`config.mk`:
```
export PLATFORM = asap7
export DESIGN_NAME = clk_tick_sched
export DESIGN_NICKNAME = d
export VERILOG_FILES = /design/src/rtl/clk_sched_pkg.sv /design/src/rtl/clk_tick_chan.sv /design/src/rtl/clk_tick_sched.sv
export SDC_FILE = /design/constraint.sdc
export NUM_CORES = 1
export LEC_CHECK = 0
export BUFFER_PORTS_ARGS = -buffer_cell BUFx2_ASAP7_75t_R
export CAP_MARGIN = 20
export CORE_MARGIN = 1.2
export CORE_UTILIZATION = 55
export CORNER = TC
export CTS_CLUSTER_DIAMETER = 15
export DETAILED_ROUTE_END_ITERATION = 6
export PLACE_DENSITY = 0.75
export SYNTH_ARGS = -nofsm -noshare
export SYNTH_HDL_FRONTEND = slang
export SYNTH_SLANG_ARGS = --single-unit
```
`constraint.sdc`:
```
# times in ps, capacitances in fF
create_clock -name clk -period 870 [get_ports clk]
set_input_delay 43.5 -clock clk [delete_from_list [all_inputs] [get_ports clk]]
set_output_delay 43.5 -clock clk [all_outputs]
set_load 3 [all_outputs]
```
`src/rtl/clk_sched_pkg.sv`:
```
// Shared types and tap-edge helper for the multi-channel tick scheduler.
package clk_sched_pkg;

  typedef enum logic [1:0] {
    CH_OFF  = 2'd0,
    CH_RUN  = 2'd1,
    CH_PEND = 2'd2
  } ch_state_e;

  // Widest prescaler the helper supports; narrower counters are zero-extended.
  localparam int MAX_W = 64;

  // True in the cycle before bit s of the counter goes 0->1.
  function automatic logic tap_rise(input logic [MAX_W-1:0] c, input logic [5:0] s);
    logic [MAX_W-1:0] low_mask;
    low_mask = (MAX_W'(1) << s) - MAX_W'(1);
    return (c[s] == 1'b0) && ((c & low_mask) == low_mask);
  endfunction

endpackage

```
`src/rtl/clk_tick_chan.sv`:
```
// One tick channel: run/pending FSM, live tap select, shadow config, tick strobe.
module clk_tick_chan
  import clk_sched_pkg::*;
#(
  parameter  int SEL_W = 5,
  localparam int NSEL  = 1 << SEL_W
) (
  input  logic             clk,
  input  logic             rst,
  input  logic             wr,
  input  logic             wr_en,
  input  logic [SEL_W-1:0] wr_sel,
  input  logic [NSEL-1:0]  rise,
  output logic             tick,
  output logic             active,
  output logic             pend
);

  ch_state_e        state;
  logic [SEL_W-1:0] sel;
  logic [SEL_W-1:0] sh_sel;
  logic             sh_en;
  logic             tick_p1;
  logic             rise_cur;
  logic             rise_new;

  assign rise_cur = rise[sel];
  assign rise_new = rise[wr_sel];

  // Stage p1: tick register and channel state update
  always_ff @(posedge clk) begin
    if (rst) begin
      state   <= CH_OFF;
      sel     <= '0;
      sh_sel  <= '0;
      sh_en   <= 1'b0;
      tick_p1 <= 1'b0;
    end else begin
      tick_p1 <= 1'b0;
      case (state)
        CH_OFF: begin
          // A start that lands on the new tap's rise ticks right away: still a full-period phase.
          if (wr && wr_en) begin
            sel     <= wr_sel;
            state   <= CH_RUN;
            tick_p1 <= rise_new;
          end
        end
        CH_RUN: begin
          tick_p1 <= rise_cur;
          if (wr) begin
            if (rise_cur) begin
              if (wr_en) sel <= wr_sel;
              else       state <= CH_OFF;
            end else begin
              sh_en  <= wr_en;
              sh_sel <= wr_sel;
              state  <= CH_PEND;
            end
          end
        end
        CH_PEND: begin
          tick_p1 <= rise_cur;
          if (rise_cur) begin
            if (sh_en) begin
              sel   <= sh_sel;
              state <= CH_RUN;
            end else begin
              state <= CH_OFF;
            end
          end
        end
        default: state <= CH_OFF;
      endcase
    end
  end

  assign tick   = tick_p1;
  assign active = (state != CH_OFF);
  assign pend   = (state == CH_PEND);

endmodule

```
`src/rtl/clk_tick_sched.sv`:
```
// Shared free-running prescaler feeding NUM_CH glitch-free retunable tick channels.
module clk_tick_sched
  import clk_sched_pkg::*;
#(
  parameter  int WIDTH  = 32,
  parameter  int NUM_CH = 4,
  localparam int SEL_W  = (WIDTH > 1) ? $clog2(WIDTH) : 1,
  localparam int CH_W   = (NUM_CH > 1) ? $clog2(NUM_CH) : 1
) (
  input  logic              clk,
  input  logic              rst,
  input  logic              ena,
  input  logic              cfg_valid,
  output logic              cfg_ready,
  input  logic [CH_W-1:0]   cfg_ch,
  input  logic              cfg_en,
  input  logic [SEL_W-1:0]  cfg_sel,
  output logic [NUM_CH-1:0] tick,
  output logic [NUM_CH-1:0] active,
  output logic [WIDTH-1:0]  count_o
);

  localparam int NSEL    = 1 << SEL_W;
  localparam int NCH_EXT = 1 << CH_W;

  logic [WIDTH-1:0]   cnt;
  logic [WIDTH-1:0]   rise_vec;
  logic [NSEL-1:0]    rise_ext;
  logic [NUM_CH-1:0]  pend;
  logic [NCH_EXT-1:0] pend_ext;
  logic               cfg_fire;

  // Stage p0: prescaler counter
  always_ff @(posedge clk) begin
    if (rst)      cnt <= '0;
    else if (ena) cnt <= cnt + WIDTH'(1);
  end

  assign count_o = cnt;

  for (genvar s = 0; s < WIDTH; s++) begin : g_rise
    assign rise_vec[s] = ena && tap_rise(MAX_W'(cnt), 6'(s));
  end

  // Out-of-range tap codes alias the top bit, which is the clamp to WIDTH-1.
  for (genvar s = 0; s < NSEL; s++) begin : g_rise_ext
    if (s < WIDTH) begin : g_in
      assign rise_ext[s] = rise_vec[s];
    end else begin : g_clamp
      assign rise_ext[s] = rise_vec[WIDTH-1];
    end
  end

  // Unpopulated channel indices are never pending, so writes to them are accepted and dropped.
  for (genvar c = 0; c < NCH_EXT; c++) begin : g_pend_ext
    if (c < NUM_CH) begin : g_in
      assign pend_ext[c] = pend[c];
    end else begin : g_none
      assign pend_ext[c] = 1'b0;
    end
  end

  assign cfg_ready = ~pend_ext[cfg_ch];
  assign cfg_fire  = cfg_valid && cfg_ready;

  for (genvar i = 0; i < NUM_CH; i++) begin : g_chan
    clk_tick_chan #(
      .SEL_W (SEL_W)
    ) u_chan (
      .clk    (clk),
      .rst    (rst),
      .wr     (cfg_fire && (cfg_ch == CH_W'(i))),
      .wr_en  (cfg_en),
      .wr_sel (cfg_sel),
      .rise   (rise_ext),
      .tick   (tick[i]),
      .active (active[i]),
      .pend   (pend[i])
    );
  end

endmodule

```
==> reports/summary.md, run 1 <==
The tools report the number of warnings issued by yosys as 1. STA puts the critical path data arrival time at 593 ps. The relative slew slack came out at 0.448.

The fraction of synthesized cell area taken by the top area cell type was 0.241. The average footprint of a synthesized cell came out at 0.113 sq um. Power spread over the standard cell area amounts to 2320 nW/um^2. The run gives 0.000819 V as the worst IR drop on VDD. In the post-route analysis, the smallest setup slack over all paths is 334 ps.

Before antenna repair, the detailed router went through 4 iterations. The worst setup path is of the register to register kind. The launch point of the worst path was count_o[5].

Max-cap check violation count: 0. After global routing the overflow that remains totals 0. The net count reported at finish is 927, and the timing-limited maximum frequency is 1870 MHz. By count the netlist is led by DFFHQNx1_ASAP7_75t_R (88), NAND2x1_ASAP7_75t_R (88), BUFx2_ASAP7_75t_R (83).

Detailed placement finished with a half-perimeter wire length of 1.93 mm. STA puts the critical path data required time at 927 ps. After detailed routing, the average wire length per cell comes to 2.64 microns.

The register bit count reported by yosys is 88. The fraction of registers with async set/reset was 0; the maximum number of pins on one net before global-route repair was 52. For the finished layout, the period the worst path requires is 536 ps. In this run the critical register-to-register path is launched from count_o[5]. The remaining number of nets flagged by the antenna check after routing was 0; the worst-margin pin slew was 177 ps. The number of nets in the synthesized netlist is 954. The critical path ends at g_chan[3].u_chan.sel[4].

The register clock-pin slew on the reported worst setup and hold paths was 30 ps. The logs give 2 for the maximum root-to-sink buffer count and 8,979 for the number of vias in the routed layout. The worst register-to-register path has a depth of 9. The first global-routing pass estimated 4.11 mm of wire. The latest clock arrival within the worst-skew pair is 68 ps, and the weighted congestion at the end of routability-driven global placement is 0.646. Post-synthesis instance total: 942.

TritonCTS built the clock tree. The DRC violation count after routing was 0. After synthesis, the cell types taking the most area are DFFHQNx1_ASAP7_75t_R (24%), OA211x2_ASAP7_75t_R (8.5%), NAND2x1_ASAP7_75t_R (7.2%), BUFx2_ASAP7_75t_R (5.7%), OR3x1_ASAP7_75t_R (5.7%). The horizontal die dimension is 16.3 microns.

In this run the count of I/O pins placed on the die edge is 53. The fraction of layout cells with a size suffix above 1 is 0.316, and the die area is 266 sq um. For the final-report hold violation count, the log shows 0.

The run gives 0 as the total count of max-transition violations in the final report. Post-CTS repair changed the size of 0 cells. Buffers inserted to repair hold after CTS numbered 0. The floorplan step set the die height to 16.3 microns.

Timing analysis after detailed placement gives a worst setup slack of 344 ps. The count of H-tree levels built during CTS is 3, and the fraction of the cycle the final worst path needs is 0.616. The flip-flop cell with the highest count after synthesis is DFFHQNx1_ASAP7_75t_R.

The run finished with clean final reports. The tools report the total CTS buffers as 9. Setup repair after global routing left no endpoint under its margin. The worst setup path is captured at a register. Placeable core region: 191 sq um. The run gives 0.120 as the overall routing resource usage. Total leakage power: 104 nW. Relative to the synthesized area, the layout overhead comes to 2.20%. During placement, the flow inserted port buffers numbering 52. The slack of the worst reg-to-reg path came out at 334 ps. The first routing iteration left 401 violations. The number of antenna diodes in the final layout is 0. The buffers inserted during post-CTS setup optimization came out at 0. The mapped netlist covers 107 sq um. The tools report the starting utilization of the core area as 0.558. For the total wirelength of the detailed-routed design, the log shows 2.69 mm. The worst hold path belongs to the class input pin to register. The clock net in this run drives a total of 88 sinks. After routing, the total negative slack on setup checks comes to 0 ps.

Across all hold checks on the routed design, the worst slack comes to 23.9 ps. Summed over all instances, the cell type with the most area after synthesis is DFFHQNx1_ASAP7_75t_R. Number of global-route vias before repair: 7,691. The post-route clock skew was 4.95 ps; the number of rows created at floorplan was 51.

Of all nets on the critical path, the largest fanout is 14. The run gives 0.241 as the share of synthesized area occupied by flip-flops and latches. After detailed routing, the number of vias per cell comes to 8.79. Startpoint type of the worst setup path: a register. Counting distinct cell types in the post-synthesis netlist gives 38. The run gives 0 as the final setup violation count. In this run the critical register-to-register path is captured at g_chan[3].u_chan.sel[4].

The master cell of the clock root buffer is BUFx4_ASAP7_75t_R.
## worst min-delay path by stage
| stage | end | slack, ps | cells after the start | startpoint |
|---|---|---|---|---|
| 5_1_grt | count_o[0] | 21 | 3 | ena |
| 6_report | count_o[1] | 24 | 3 | ena |
| 2_1_floorplan | g_chan[0].u_chan.sel[0] | 57 | 2 | rst |
| 4_1_cts | count_o[0] | 21 | 3 | ena |
| 3_5_place_dp | g_chan[2].u_chan.sel[4] | 66 | 2 | g_chan[2].u_chan.sel[4] |
| 3_3_place_gp | g_chan[2].u_chan.sel[4] | 66 | 2 | g_chan[2].u_chan.sel[4] |
## stage by stage
step,instance area (sq um),utilization,power [mW],instances
floorplan,107,-,0.161,942
global route,109,0.570,0.258,1022
finish,109,0.570,0.253,1022
global placement,107,0.557,0.165,1006
CTS,109,0.570,0.253,1022
detailed placement,107,0.557,0.165,1006
## registers in the layout, indices dropped and copies added (netlist names)
register              cells
g_chan.u_chan.state       8
g_chan.u_chan.sh_en       4
g_chan.u_chan.sel        20
g_chan.u_chan.sh_sel     20
g_chan.u_chan.tick        4
count_o                  32
## area by class of cell
cell class	instances	area (sq um)
clock buffer	13	1.97
clock inverter	3	0.496
fill	1076	82.1
inverter	81	3.56
multi-input combinational	682	70.4
sequential	88	25.7
tap	102	2.97
timing repair buffer	53	3.88
## per-layer routing
layer  up-vias  wire, microns  global-route usage
M7           -              0                   0
M3         744           1290               0.239
M5           4             64              0.0246
M4          83            379              0.0315
M1        3333              -                   -
M2        4815            952               0.288
M6           0              2                   0
## critical path: stages (launching register included)
cell,delay [ps]
DFFHQNx1_ASAP7_75t_R,89
OR4x1_ASAP7_75t_R,86
OR3x2_ASAP7_75t_R,70
OR4x2_ASAP7_75t_R,64
OA211x2_ASAP7_75t_R,37
OR4x1_ASAP7_75t_R,45
AO21x2_ASAP7_75t_R,38
AO21x1_ASAP7_75t_R,41
NAND2x2_ASAP7_75t_R,27
AO21x2_ASAP7_75t_R,23
## where the power goes
| group | total [mW] | leakage (nW) | internal (mW) | switching (mW) |
|---|---|---|---|---|
| clock network | 0.0921 | 3.06 | 0.0465 | 0.0456 |
| logic | 0.0349 | 81.3 | 0.0153 | 0.0194 |
| registers | 0.126 | 19.3 | 0.121 | 0.00461 |
| total | 0.253 | 104 | 0.183 | 0.0697 |
## cells by family (layout without fill, tap and decap cells)
| family | after synthesis | in the layout | share of synthesized area |
|---|---|---|---|
| flip-flops | 88 | 88 | 0.241 |
| buffers and inverters | 172 | 150 | 0.0987 |
| AND/OR/NAND/NOR | 405 | 405 | 0.356 |
| XOR/XNOR | 13 | 13 | 0.0196 |
| AO/OA/AOI/OAI | 264 | 264 | 0.285 |
## cells in the final DEF (no fill, tap or decap), drive strengths merged, types with 25 or more instances in the layout
| cell type | n |
|---|---|
| NAND2 | 90 |
| DFFHQN | 88 |
| INV | 83 |
| OA211 | 78 |
| OR3 | 70 |
| BUF | 66 |
| AO21 | 62 |
| AND3 | 56 |
| AND2 | 53 |
| OA21 | 39 |
| OR4 | 30 |
| NOR2 | 28 |
| OR5 | 27 |
| OAI21 | 25 |
Note: power is estimated with default switching activity, not from simulation.
==> inputs of run 2 (changes only) <==
--- a/config.mk
+++ b/config.mk
@@ -5,6 +5,7 @@
 export SDC_FILE = /design/constraint.sdc
 export NUM_CORES = 1
 export LEC_CHECK = 0
+export ABC_AREA = 1
 export BUFFER_PORTS_ARGS = -buffer_cell BUFx2_ASAP7_75t_R
 export CAP_MARGIN = 20
 export CORE_MARGIN = 1.2
==> constraint.sdc (replaced) <==
# times in ps, capacitances in fF
create_clock -name clk -period 500 [get_ports clk]
set_input_delay 25 -clock clk [delete_from_list [all_inputs] [get_ports clk]]
set_output_delay 25 -clock clk [all_outputs]
set_load 3 [all_outputs]
==> reports/summary.md, run 2 <==
The DRC violation count after routing was 0 (unchanged); the final sum of negative setup slack was 0 ps (unchanged). The number of detailed-route iterations in the first pass came out at 4 (unchanged). For the net switching power of the design, the log shows 0.142 mW (was 0.0697 mW). The maximum fanout along the worst path was 13 (was 14); the worst IR drop on VDD was 0.00245 V (was 0.000819 V). The clock network fraction of design power came out at 0.322 (was 0.364).

The max-cap check violation count was 0 (unchanged). The die area was 311 sq um (was 266 sq um). The flip-flop count of the largest register, all copies and words added is 32 (unchanged).

The final setup violation count is 0 (unchanged). Master cell of the clock root buffer: BUFx4_ASAP7_75t_R (unchanged). Top post-synthesis cells by count: AOI21x1_ASAP7_75t_R (164), OAI21x1_ASAP7_75t_R (155), INVx1_ASAP7_75t_R (152) (was DFFHQNx1_ASAP7_75t_R (88), NAND2x1_ASAP7_75t_R (88), BUFx2_ASAP7_75t_R (83)). TritonCTS built the clock tree. The run gives 1,280 (was 1,006) as the cell count after placement. The logs give 2.22 mm (was 1.93 mm) for the HPWL after detailed placement and 135 sq um (was 109 sq um) for the final instance area. The post-placement cell area was 131 sq um (was 107 sq um). The register bit count reported by yosys is 88 (unchanged), and the final hold slack is 5.37 ps (was 23.9 ps).

The number of nets in the synthesized netlist was 1,176 (was 954); the final critical delay including setup and external delays was 483 ps (was 536 ps). The tools report the overall routing resource usage as 0.112 (was 0.120). Post-synthesis instance total: 1,164 (was 942). The run gives 8,848 (was 7,691) as the number of global-route vias before repair.

The total wirelength of the detailed-routed design is 2.86 mm (was 2.69 mm). The final instance count without filler cells was 1,302 (was 1,022). Hold path depth: 3 (unchanged).

For the post-route clock skew, the log shows 5.66 ps (was 4.95 ps). The run gives 124 nW (was 104 nW) as the total leakage power. Leaving out fill and tap cells, the most frequent cell in the layout is AOI21x1_ASAP7_75t_R. The source of the worst register-to-register timing path is count_o[1] (was count_o[5]). The worst-margin pin slew is 171 ps (was 177 ps). The run finished with clean final reports. The logs give 0.201 (was 0.241) for the share of synthesized area occupied by flip-flops and latches and 9,969 (was 8,979) for the number of vias in the routed layout. For the starting utilization of the core area, the log shows 0.566 (was 0.558). Internal power: 0.304 mW (was 0.183 mW). Arrival time of data at the critical path endpoint: 538 ps (was 593 ps). The run gives 0.598 (was 0.570) as the final core area utilization. The part of the power in registers is 0.478 (was 0.498). Ranking of synthesized cells by area: DFFHQNx1_ASAP7_75t_R (20%), AOI21x1_ASAP7_75t_R (15%), OAI21x1_ASAP7_75t_R (14%), NOR2x1_ASAP7_75t_R (9.0%), NAND2x1_ASAP7_75t_R (7.3%) (was DFFHQNx1_ASAP7_75t_R (24%), OA211x2_ASAP7_75t_R (8.5%), NAND2x1_ASAP7_75t_R (7.2%), BUFx2_ASAP7_75t_R (5.7%), OR3x1_ASAP7_75t_R (5.7%)). Critical path class: register to register (unchanged). The maximum number of pins on one net before global-route repair was 36 (was 52). The tools report the number of warnings issued by yosys as 1 (unchanged). Yosys instantiated no cell more often than AOI21x1_ASAP7_75t_R. The fraction of synthesized cell area taken by the top area cell type is 0.201 (was 0.241). Fraction of the cycle the final worst path needs: 0.966 (was 0.616). The final-report hold violation count was 0 (unchanged); the length in cells of the worst reg-to-reg path was 15 (was 9). The tools report the relative contribution of combinational cells to total power as 0.200 (was 0.138). The tools report the first-pass GRT wire length as 4.48 mm (was 4.11 mm). The run gives 0 (unchanged) as the number of antenna repair diodes. The register clock-pin slew on the reported worst setup and hold paths is 30 ps (about the same). Startpoint type of the worst setup path: a register (unchanged). The fraction of layout cells with a size suffix above 1 works out to 0.174 (was 0.316).

The worst hold path startpoint was cfg_sel[3] (was ena). The switching part of the total power works out to 0.318 (was 0.275). The biggest area consumer among synthesized cells was DFFHQNx1_ASAP7_75t_R (unchanged). The horizontal die dimension was 17.6 microns (was 16.3 microns); the aggregate global routing overflow was 0 (unchanged). The tools report the type of destination of the critical path as a register (unchanged). The average footprint of a synthesized cell came out at 0.110 sq um (was 0.113 sq um).

The growth of design area from synthesis to finish was 5.67% (was 2.20%); the net count reported at finish was 1,199 (was 927). The tools report the count of H-tree levels built during CTS as 3 (unchanged). The capture endpoint of the worst hold path is g_chan[0].u_chan.sh_sel[3] (was count_o[1]).

The run gives 17 ps (was 334 ps) as the slack of the worst reg-to-reg path. The run gives 555 ps (was 927 ps) as the endpoint required time on the critical path. The placeable core region was 225 sq um (was 191 sq um); the number of fill cells was 1,275 (was 1,076). The ratio of routed vias to standard cells was 7.66 (was 8.79). The maximum root-to-sink buffer count came out at 2 (unchanged). The power per cell area was 3310 nW/um^2 (was 2320 nW/um^2); the relative slew slack was 0.465 (was 0.448).

Total of buffers placed on input and output ports: 52 (unchanged). For the violation count after the first detailed-routing iteration, the log shows 183 (was 401). The logs give 27 (was 38) for the number of distinct library cells after synthesis and 0 (unchanged) for the remaining number of nets flagged by the antenna check after routing. The timing-limited maximum frequency is 2070 MHz (was 1870 MHz), and the vertical extent of the die is 17.6 microns (was 16.3 microns).

The number of top-level design ports is 53 (unchanged), and the detail-routed net length per standard cell is 2.19 microns (was 2.64 microns). The tools report the number of clock sinks seen by CTS as 88 (unchanged). Most used cells in the layout excluding fill and tap cells: AOI21x1_ASAP7_75t_R (164), OAI21x1_ASAP7_75t_R (155), INVx1_ASAP7_75t_R (151), NOR2x1_ASAP7_75t_R (131), NAND2x1_ASAP7_75t_R (103) (was NAND2x1_ASAP7_75t_R (88), DFFHQNx1_ASAP7_75t_R (88), INVx1_ASAP7_75t_R (80), OA211x2_ASAP7_75t_R (78), OR3x1_ASAP7_75t_R (69)). Flip-flop cell with the highest count after synthesis: DFFHQNx1_ASAP7_75t_R (unchanged). The total count of max-transition violations in the final report was 0 (unchanged). The tools report the total CTS buffers as 9 (unchanged). The number of rows created at floorplan was 55 (was 51); the fraction of registers with async set/reset was 0 (unchanged).

The tools report the cell area after synthesis as 128 sq um (was 107 sq um). The classification of the worst-slack hold path is input pin to register (unchanged). The weighted congestion at the end of routability-driven global placement was 0.617 (was 0.646).

The run gives 68 ps (about the same) as the latest clock arrival within the worst-skew pair. The destination of the worst register-to-register timing path is g_chan[2].u_chan.sh_sel[1] (was g_chan[3].u_chan.sel[4]).
## run 2: cell count changes after synthesis, sizes merged, moves of 58 or more
cell and change:
AOI21 +143, OAI21 +130, NOR2 +114, INV +74
OA211 -72, OR3 -58
## run 2: worst max path at each step
stage                                       to   startpoint  depth (start not counted)  slack [ps]
global route           g_chan[0].u_chan.sel[1]  count_o[10]                         13       -0.05
detailed placement  g_chan[2].u_chan.sh_sel[1]   count_o[2]                         15          -6
CTS                    g_chan[1].u_chan.sel[0]   count_o[2]                         15           5
global placement    g_chan[2].u_chan.sh_sel[2]   count_o[2]                         15           8
finish              g_chan[2].u_chan.sh_sel[1]   count_o[1]                         15          17
floorplan           g_chan[2].u_chan.sh_sel[1]   count_o[8]                         16          44
## run 2: cell type report
cell class / count / area [sq um] / share of cell area
multi-input cells: 842 / 89.6 / 0.664
flip-flops and latches: 88 / 25.7 / 0.190
repair buffers: 91 / 7.38 / 0.0547
inverters: 155 / 6.84 / 0.0507
well taps: 110 / 3.21 / 0.0238
clock buffers: 12 / 1.59 / 0.0118
clock inverters: 4 / 0.583 / 0.00432
## run 2: power by group through the flow
| stage | clock network, mW | registers (mW) | logic, mW |
|---|---|---|---|
| 2_1_floorplan | 0 | 0.221 | 0.0779 |
| 3_3_place_gp | 0 | 0.222 | 0.0869 |
| 3_5_place_dp | 0 | 0.222 | 0.0874 |
| 4_1_cts | 0.146 | 0.213 | 0.0876 |
| 5_1_grt | 0.152 | 0.213 | 0.0929 |
| 6_report | 0.144 | 0.213 | 0.0890 |
## run 2: cell families after synthesis
group                  Yosys count  synth area share
AND/OR/NAND/NOR                397             0.312
flip-flops                      88             0.201
AO/OA/AOI/OAI                  445             0.384
buffers and inverters          234             0.102
## run 2: stage by stage
step	power, mW	setup slack, ps
CTS	0.446	4.60
global route	0.458	-0.0528
floorplan	0.299	44.4
finish	0.446	16.9
detailed placement	0.310	-5.90
global placement	0.309	7.87
## run 2: per-layer routing
metal	vias up	wire length, microns	global-route usage
M1	3879	-	-
M2	5421	1090	0.276
M3	614	1390	0.226
M4	55	303	0.0201
M5	0	64	0.0193
M6	0	0	0
M7	-	0	0
## run 2: timing repair
action,CTS,global route
pin swaps,0,2
hold buffers,0,0
setup buffers,0,6
gates resized for setup,1,8
endpoints found under the setup margin,6,45
## run 2: critical path, cell delays in order, from the launching register on
cell and delay, ps:
DFFHQNx1_ASAP7_75t_R 74, INVx2_ASAP7_75t_R 23, NAND3x2_ASAP7_75t_R 28, NOR3x1_ASAP7_75t_R 40, BUFx3_ASAP7_75t_R 38, NAND3x1_ASAP7_75t_R 35
OA21x2_ASAP7_75t_R 35, NOR2x1_ASAP7_75t_R 11, OAI21x1_ASAP7_75t_R 18, NAND2x1_ASAP7_75t_R 14, NAND2x1_ASAP7_75t_R 18, OAI21x1_ASAP7_75t_R 30
NOR2x1_ASAP7_75t_R 25, NAND2x2_ASAP7_75t_R 28, AND2x2_ASAP7_75t_R 33, NOR2x2_ASAP7_75t_R 10
==> inputs of run 3 (changes only) <==
--- a/config.mk
+++ b/config.mk
@@ -13,7 +13,7 @@
 export CORNER = TC
 export CTS_CLUSTER_DIAMETER = 15
 export DETAILED_ROUTE_END_ITERATION = 6
-export PLACE_DENSITY = 0.75
+export PLACE_DENSITY = 0.85
 export SYNTH_ARGS = -nofsm -noshare
 export SYNTH_HDL_FRONTEND = slang
 export SYNTH_SLANG_ARGS = --single-unit
==> reports/summary.md, run 3 (synthesis gave the netlist of run 2 again) <==
The starting utilization of the core area is 0.566 (unchanged), and the fraction of the cycle the final worst path needs is 0.971 (was 0.966). The number of antenna repair diodes is 0 (unchanged), and the HPWL after detailed placement is 2.22 mm (about the same). Most used cells in the layout excluding fill and tap cells: AOI21x1_ASAP7_75t_R (164), OAI21x1_ASAP7_75t_R (155), INVx1_ASAP7_75t_R (151), NOR2x1_ASAP7_75t_R (131), NAND2x1_ASAP7_75t_R (104) (was AOI21x1_ASAP7_75t_R (164), OAI21x1_ASAP7_75t_R (155), INVx1_ASAP7_75t_R (151), NOR2x1_ASAP7_75t_R (131), NAND2x1_ASAP7_75t_R (103)). Type of destination of the critical path: a register (unchanged).

Arrival time of data at the critical path endpoint: 540 ps (was 538 ps). The run gives 2.86 mm (about the same) as the total wirelength of the detailed-routed design. The final setup slack of the worst path is 14.4 ps (was 16.9 ps).

The classification of the worst-slack hold path is input pin to register (unchanged). The flow ran to the end, and the final reports show no timing, DRC or antenna violations. The detail-routed net length per standard cell works out to 2.19 microns (about the same). For the total leakage power, the log shows 124 nW (about the same). The latest clock arrival within the worst-skew pair came out at 69 ps (was 68 ps).

TritonCTS built the clock tree. The growth of design area from synthesis to finish was 5.84% (was 5.67%); the overall routing resource usage was 0.112 (about the same). The run gives 88 (unchanged) as the number of clock sinks seen by CTS.

The startpoint type of the worst setup path is a register (unchanged). The remaining number of nets flagged by the antenna check after routing came out at 0 (unchanged). The total of buffers placed on input and output ports is 52 (unchanged). The flip-flop count of the largest register, all copies and words added came out at 32 (unchanged). The tools report the wire length on M3 as 1.42 mm (was 1.39 mm).

The count of H-tree levels built during CTS is 3 (unchanged), and the power per cell area is 3470 nW/um^2 (was 3310 nW/um^2). Setup repair after global routing left no endpoint under its margin. Master cell of the clock root buffer: BUFx4_ASAP7_75t_R (unchanged).

The final critical delay including setup and external delays came out at 486 ps (was 483 ps). The final setup violation count is 0 (unchanged), and the number of vias in the routed layout is 10,000 (was 9,969). The register clock-pin slew on the reported worst setup and hold paths came out at 30 ps (about the same). Critical path class: register to register (unchanged). The post-route clock skew is 5.17 ps (was 5.66 ps).

The fraction of layout cells with a size suffix above 1 was 0.173 (was 0.174). The logs give 0.597 (was 0.617) for the weighted congestion at the end of routability-driven global placement and 0 (unchanged) for the max-cap check violation count. The net count reported at finish is 1,202 (was 1,199), and the maximum number of pins on one net before global-route repair is 36 (unchanged).

The run gives 157 (was 183) as the violation count after the first detailed-routing iteration. The tools report the worst IR drop on VDD as 0.00274 V (was 0.00245 V). The maximum fanout along the worst path is 13 (unchanged).

The final-report hold violation count is 0 (unchanged). The total CTS buffers came out at 9 (unchanged). The ratio of routed vias to standard cells was 7.67 (was 7.66). The worst-margin pin slew came out at 218 ps (was 171 ps). The sum of M4 wire segment lengths after detailed routing came out at 389 microns (was 303 microns). The horizontal die dimension works out to 17.6 microns (unchanged). The tools report the number of top-level design ports as 53 (unchanged). The post-place setup slack came out at 9.22 ps (was -5.90 ps).

The top metal layer carrying routed signals is M6 (was M5). The routed length on M2 came out at 990 microns (was 1.09 mm). The die area was 311 sq um (unchanged). The vertical extent of the die came out at 17.6 microns (unchanged). The first-pass GRT wire length was 4.48 mm (about the same); the timing-limited maximum frequency was 2060 MHz (was 2070 MHz). The number of detailed-route iterations in the first pass was 4 (unchanged). For the placeable core region, the log shows 225 sq um (unchanged). The run gives 55 (unchanged) as the number of rows created at floorplan. The tools report the number of global-route vias before repair as 8,893 (was 8,848). Most common cell after layout, fill and taps aside: AOI21x1_ASAP7_75t_R (unchanged).

The relative slew slack is 0.318 (was 0.465). For the endpoint required time on the critical path, the log shows 554 ps (was 555 ps). The logs give 0 ps (unchanged) for the final sum of negative setup slack and 0 (unchanged) for the DRC violation count after routing. Total count of max-transition violations in the final report: 0 (unchanged). The tools report the aggregate global routing overflow as 0 (unchanged). The tools report the maximum root-to-sink buffer count as 2 (unchanged).
-- run 3: worst paths after layout --
kind	start	end	slack, ps	depth (start not counted)
max	count_o[2]	g_chan[2].u_chan.sh_sel[3]	14	16
min	cfg_sel[3]	g_chan[0].u_chan.sh_sel[3]	5	3
max reg2reg	count_o[2]	g_chan[2].u_chan.sh_sel[3]	14	16
min reg2reg	g_chan[3].u_chan.sh_en	g_chan[3].u_chan.sh_en	52	1
-- run 3: what timing repair did --
action                     in CTS  in global routing
hold endpoints to repair        1                  0
hold buffers                    1                  0
setup buffers                   0                  5
setup endpoints to repair       0                 36
gates resized for setup         0                  7
-- run 3: final cells by class --
class                           count  area [sq um]
Clock buffer                       12          2.00
Sequential cell                    88          25.7
Clock inverter                      3         0.510
Inverter                          155          6.84
Timing Repair Buffer               94          7.57
Multi-Input combinational cell    842          89.3
Tap cell                          110          3.21
Fill cell                        1140          90.3
-- run 3: worst max-delay path, cell delays in order (launching register included) --
cell and delay, ps:
DFFHQNx1_ASAP7_75t_R 77, NOR2x2_ASAP7_75t_R 30, INVx1_ASAP7_75t_R 23, NOR3x1_ASAP7_75t_R 29, BUFx3_ASAP7_75t_R 34, NAND3x1_ASAP7_75t_R 34
NOR2x1_ASAP7_75t_R 33, NAND2x1_ASAP7_75t_R 20, NAND2x1_ASAP7_75t_R 12, AOI21x1_ASAP7_75t_R 17, NAND2x1_ASAP7_75t_R 15, NAND2x1_ASAP7_75t_R 17
OAI21x1_ASAP7_75t_R 28, NOR2x1_ASAP7_75t_R 25, NAND2x2_ASAP7_75t_R 29, AND2x2_ASAP7_75t_R 33, NOR2x2_ASAP7_75t_R 10
-- run 3: through the flow --
| stage | hold slack, ps | power, mW | utilization | area [sq um] | std cells |
|---|---|---|---|---|---|
| 2_1_floorplan | 50.5 | 0.299 | - | 128 | 1164 |
| 3_3_place_gp | 53.6 | 0.310 | 0.584 | 132 | 1283 |
| 3_5_place_dp | 53.7 | 0.311 | 0.584 | 132 | 1283 |
| 4_1_cts | 3.18 | 0.468 | 0.595 | 134 | 1299 |
| 5_1_grt | 4.35 | 0.479 | 0.599 | 135 | 1304 |
| 6_report | 4.98 | 0.469 | 0.599 | 135 | 1304 |
-- run 3: power breakdown --
group / leakage (nW) / internal, mW / switching [mW]
clock network: 3.19 / 0.0843 / 0.0810
logic: 101 / 0.0307 / 0.0601
registers: 19.4 / 0.210 / 0.00294
-- run 3: metal layers --
layer / global-route usage / vias up
M1: - / 3885
M2: 0.263 / 5340
M3: 0.227 / 718
M4: 0.0289 / 57
M5: 0.0214 / 4
M6: 0 / 0
M7: 0 / -
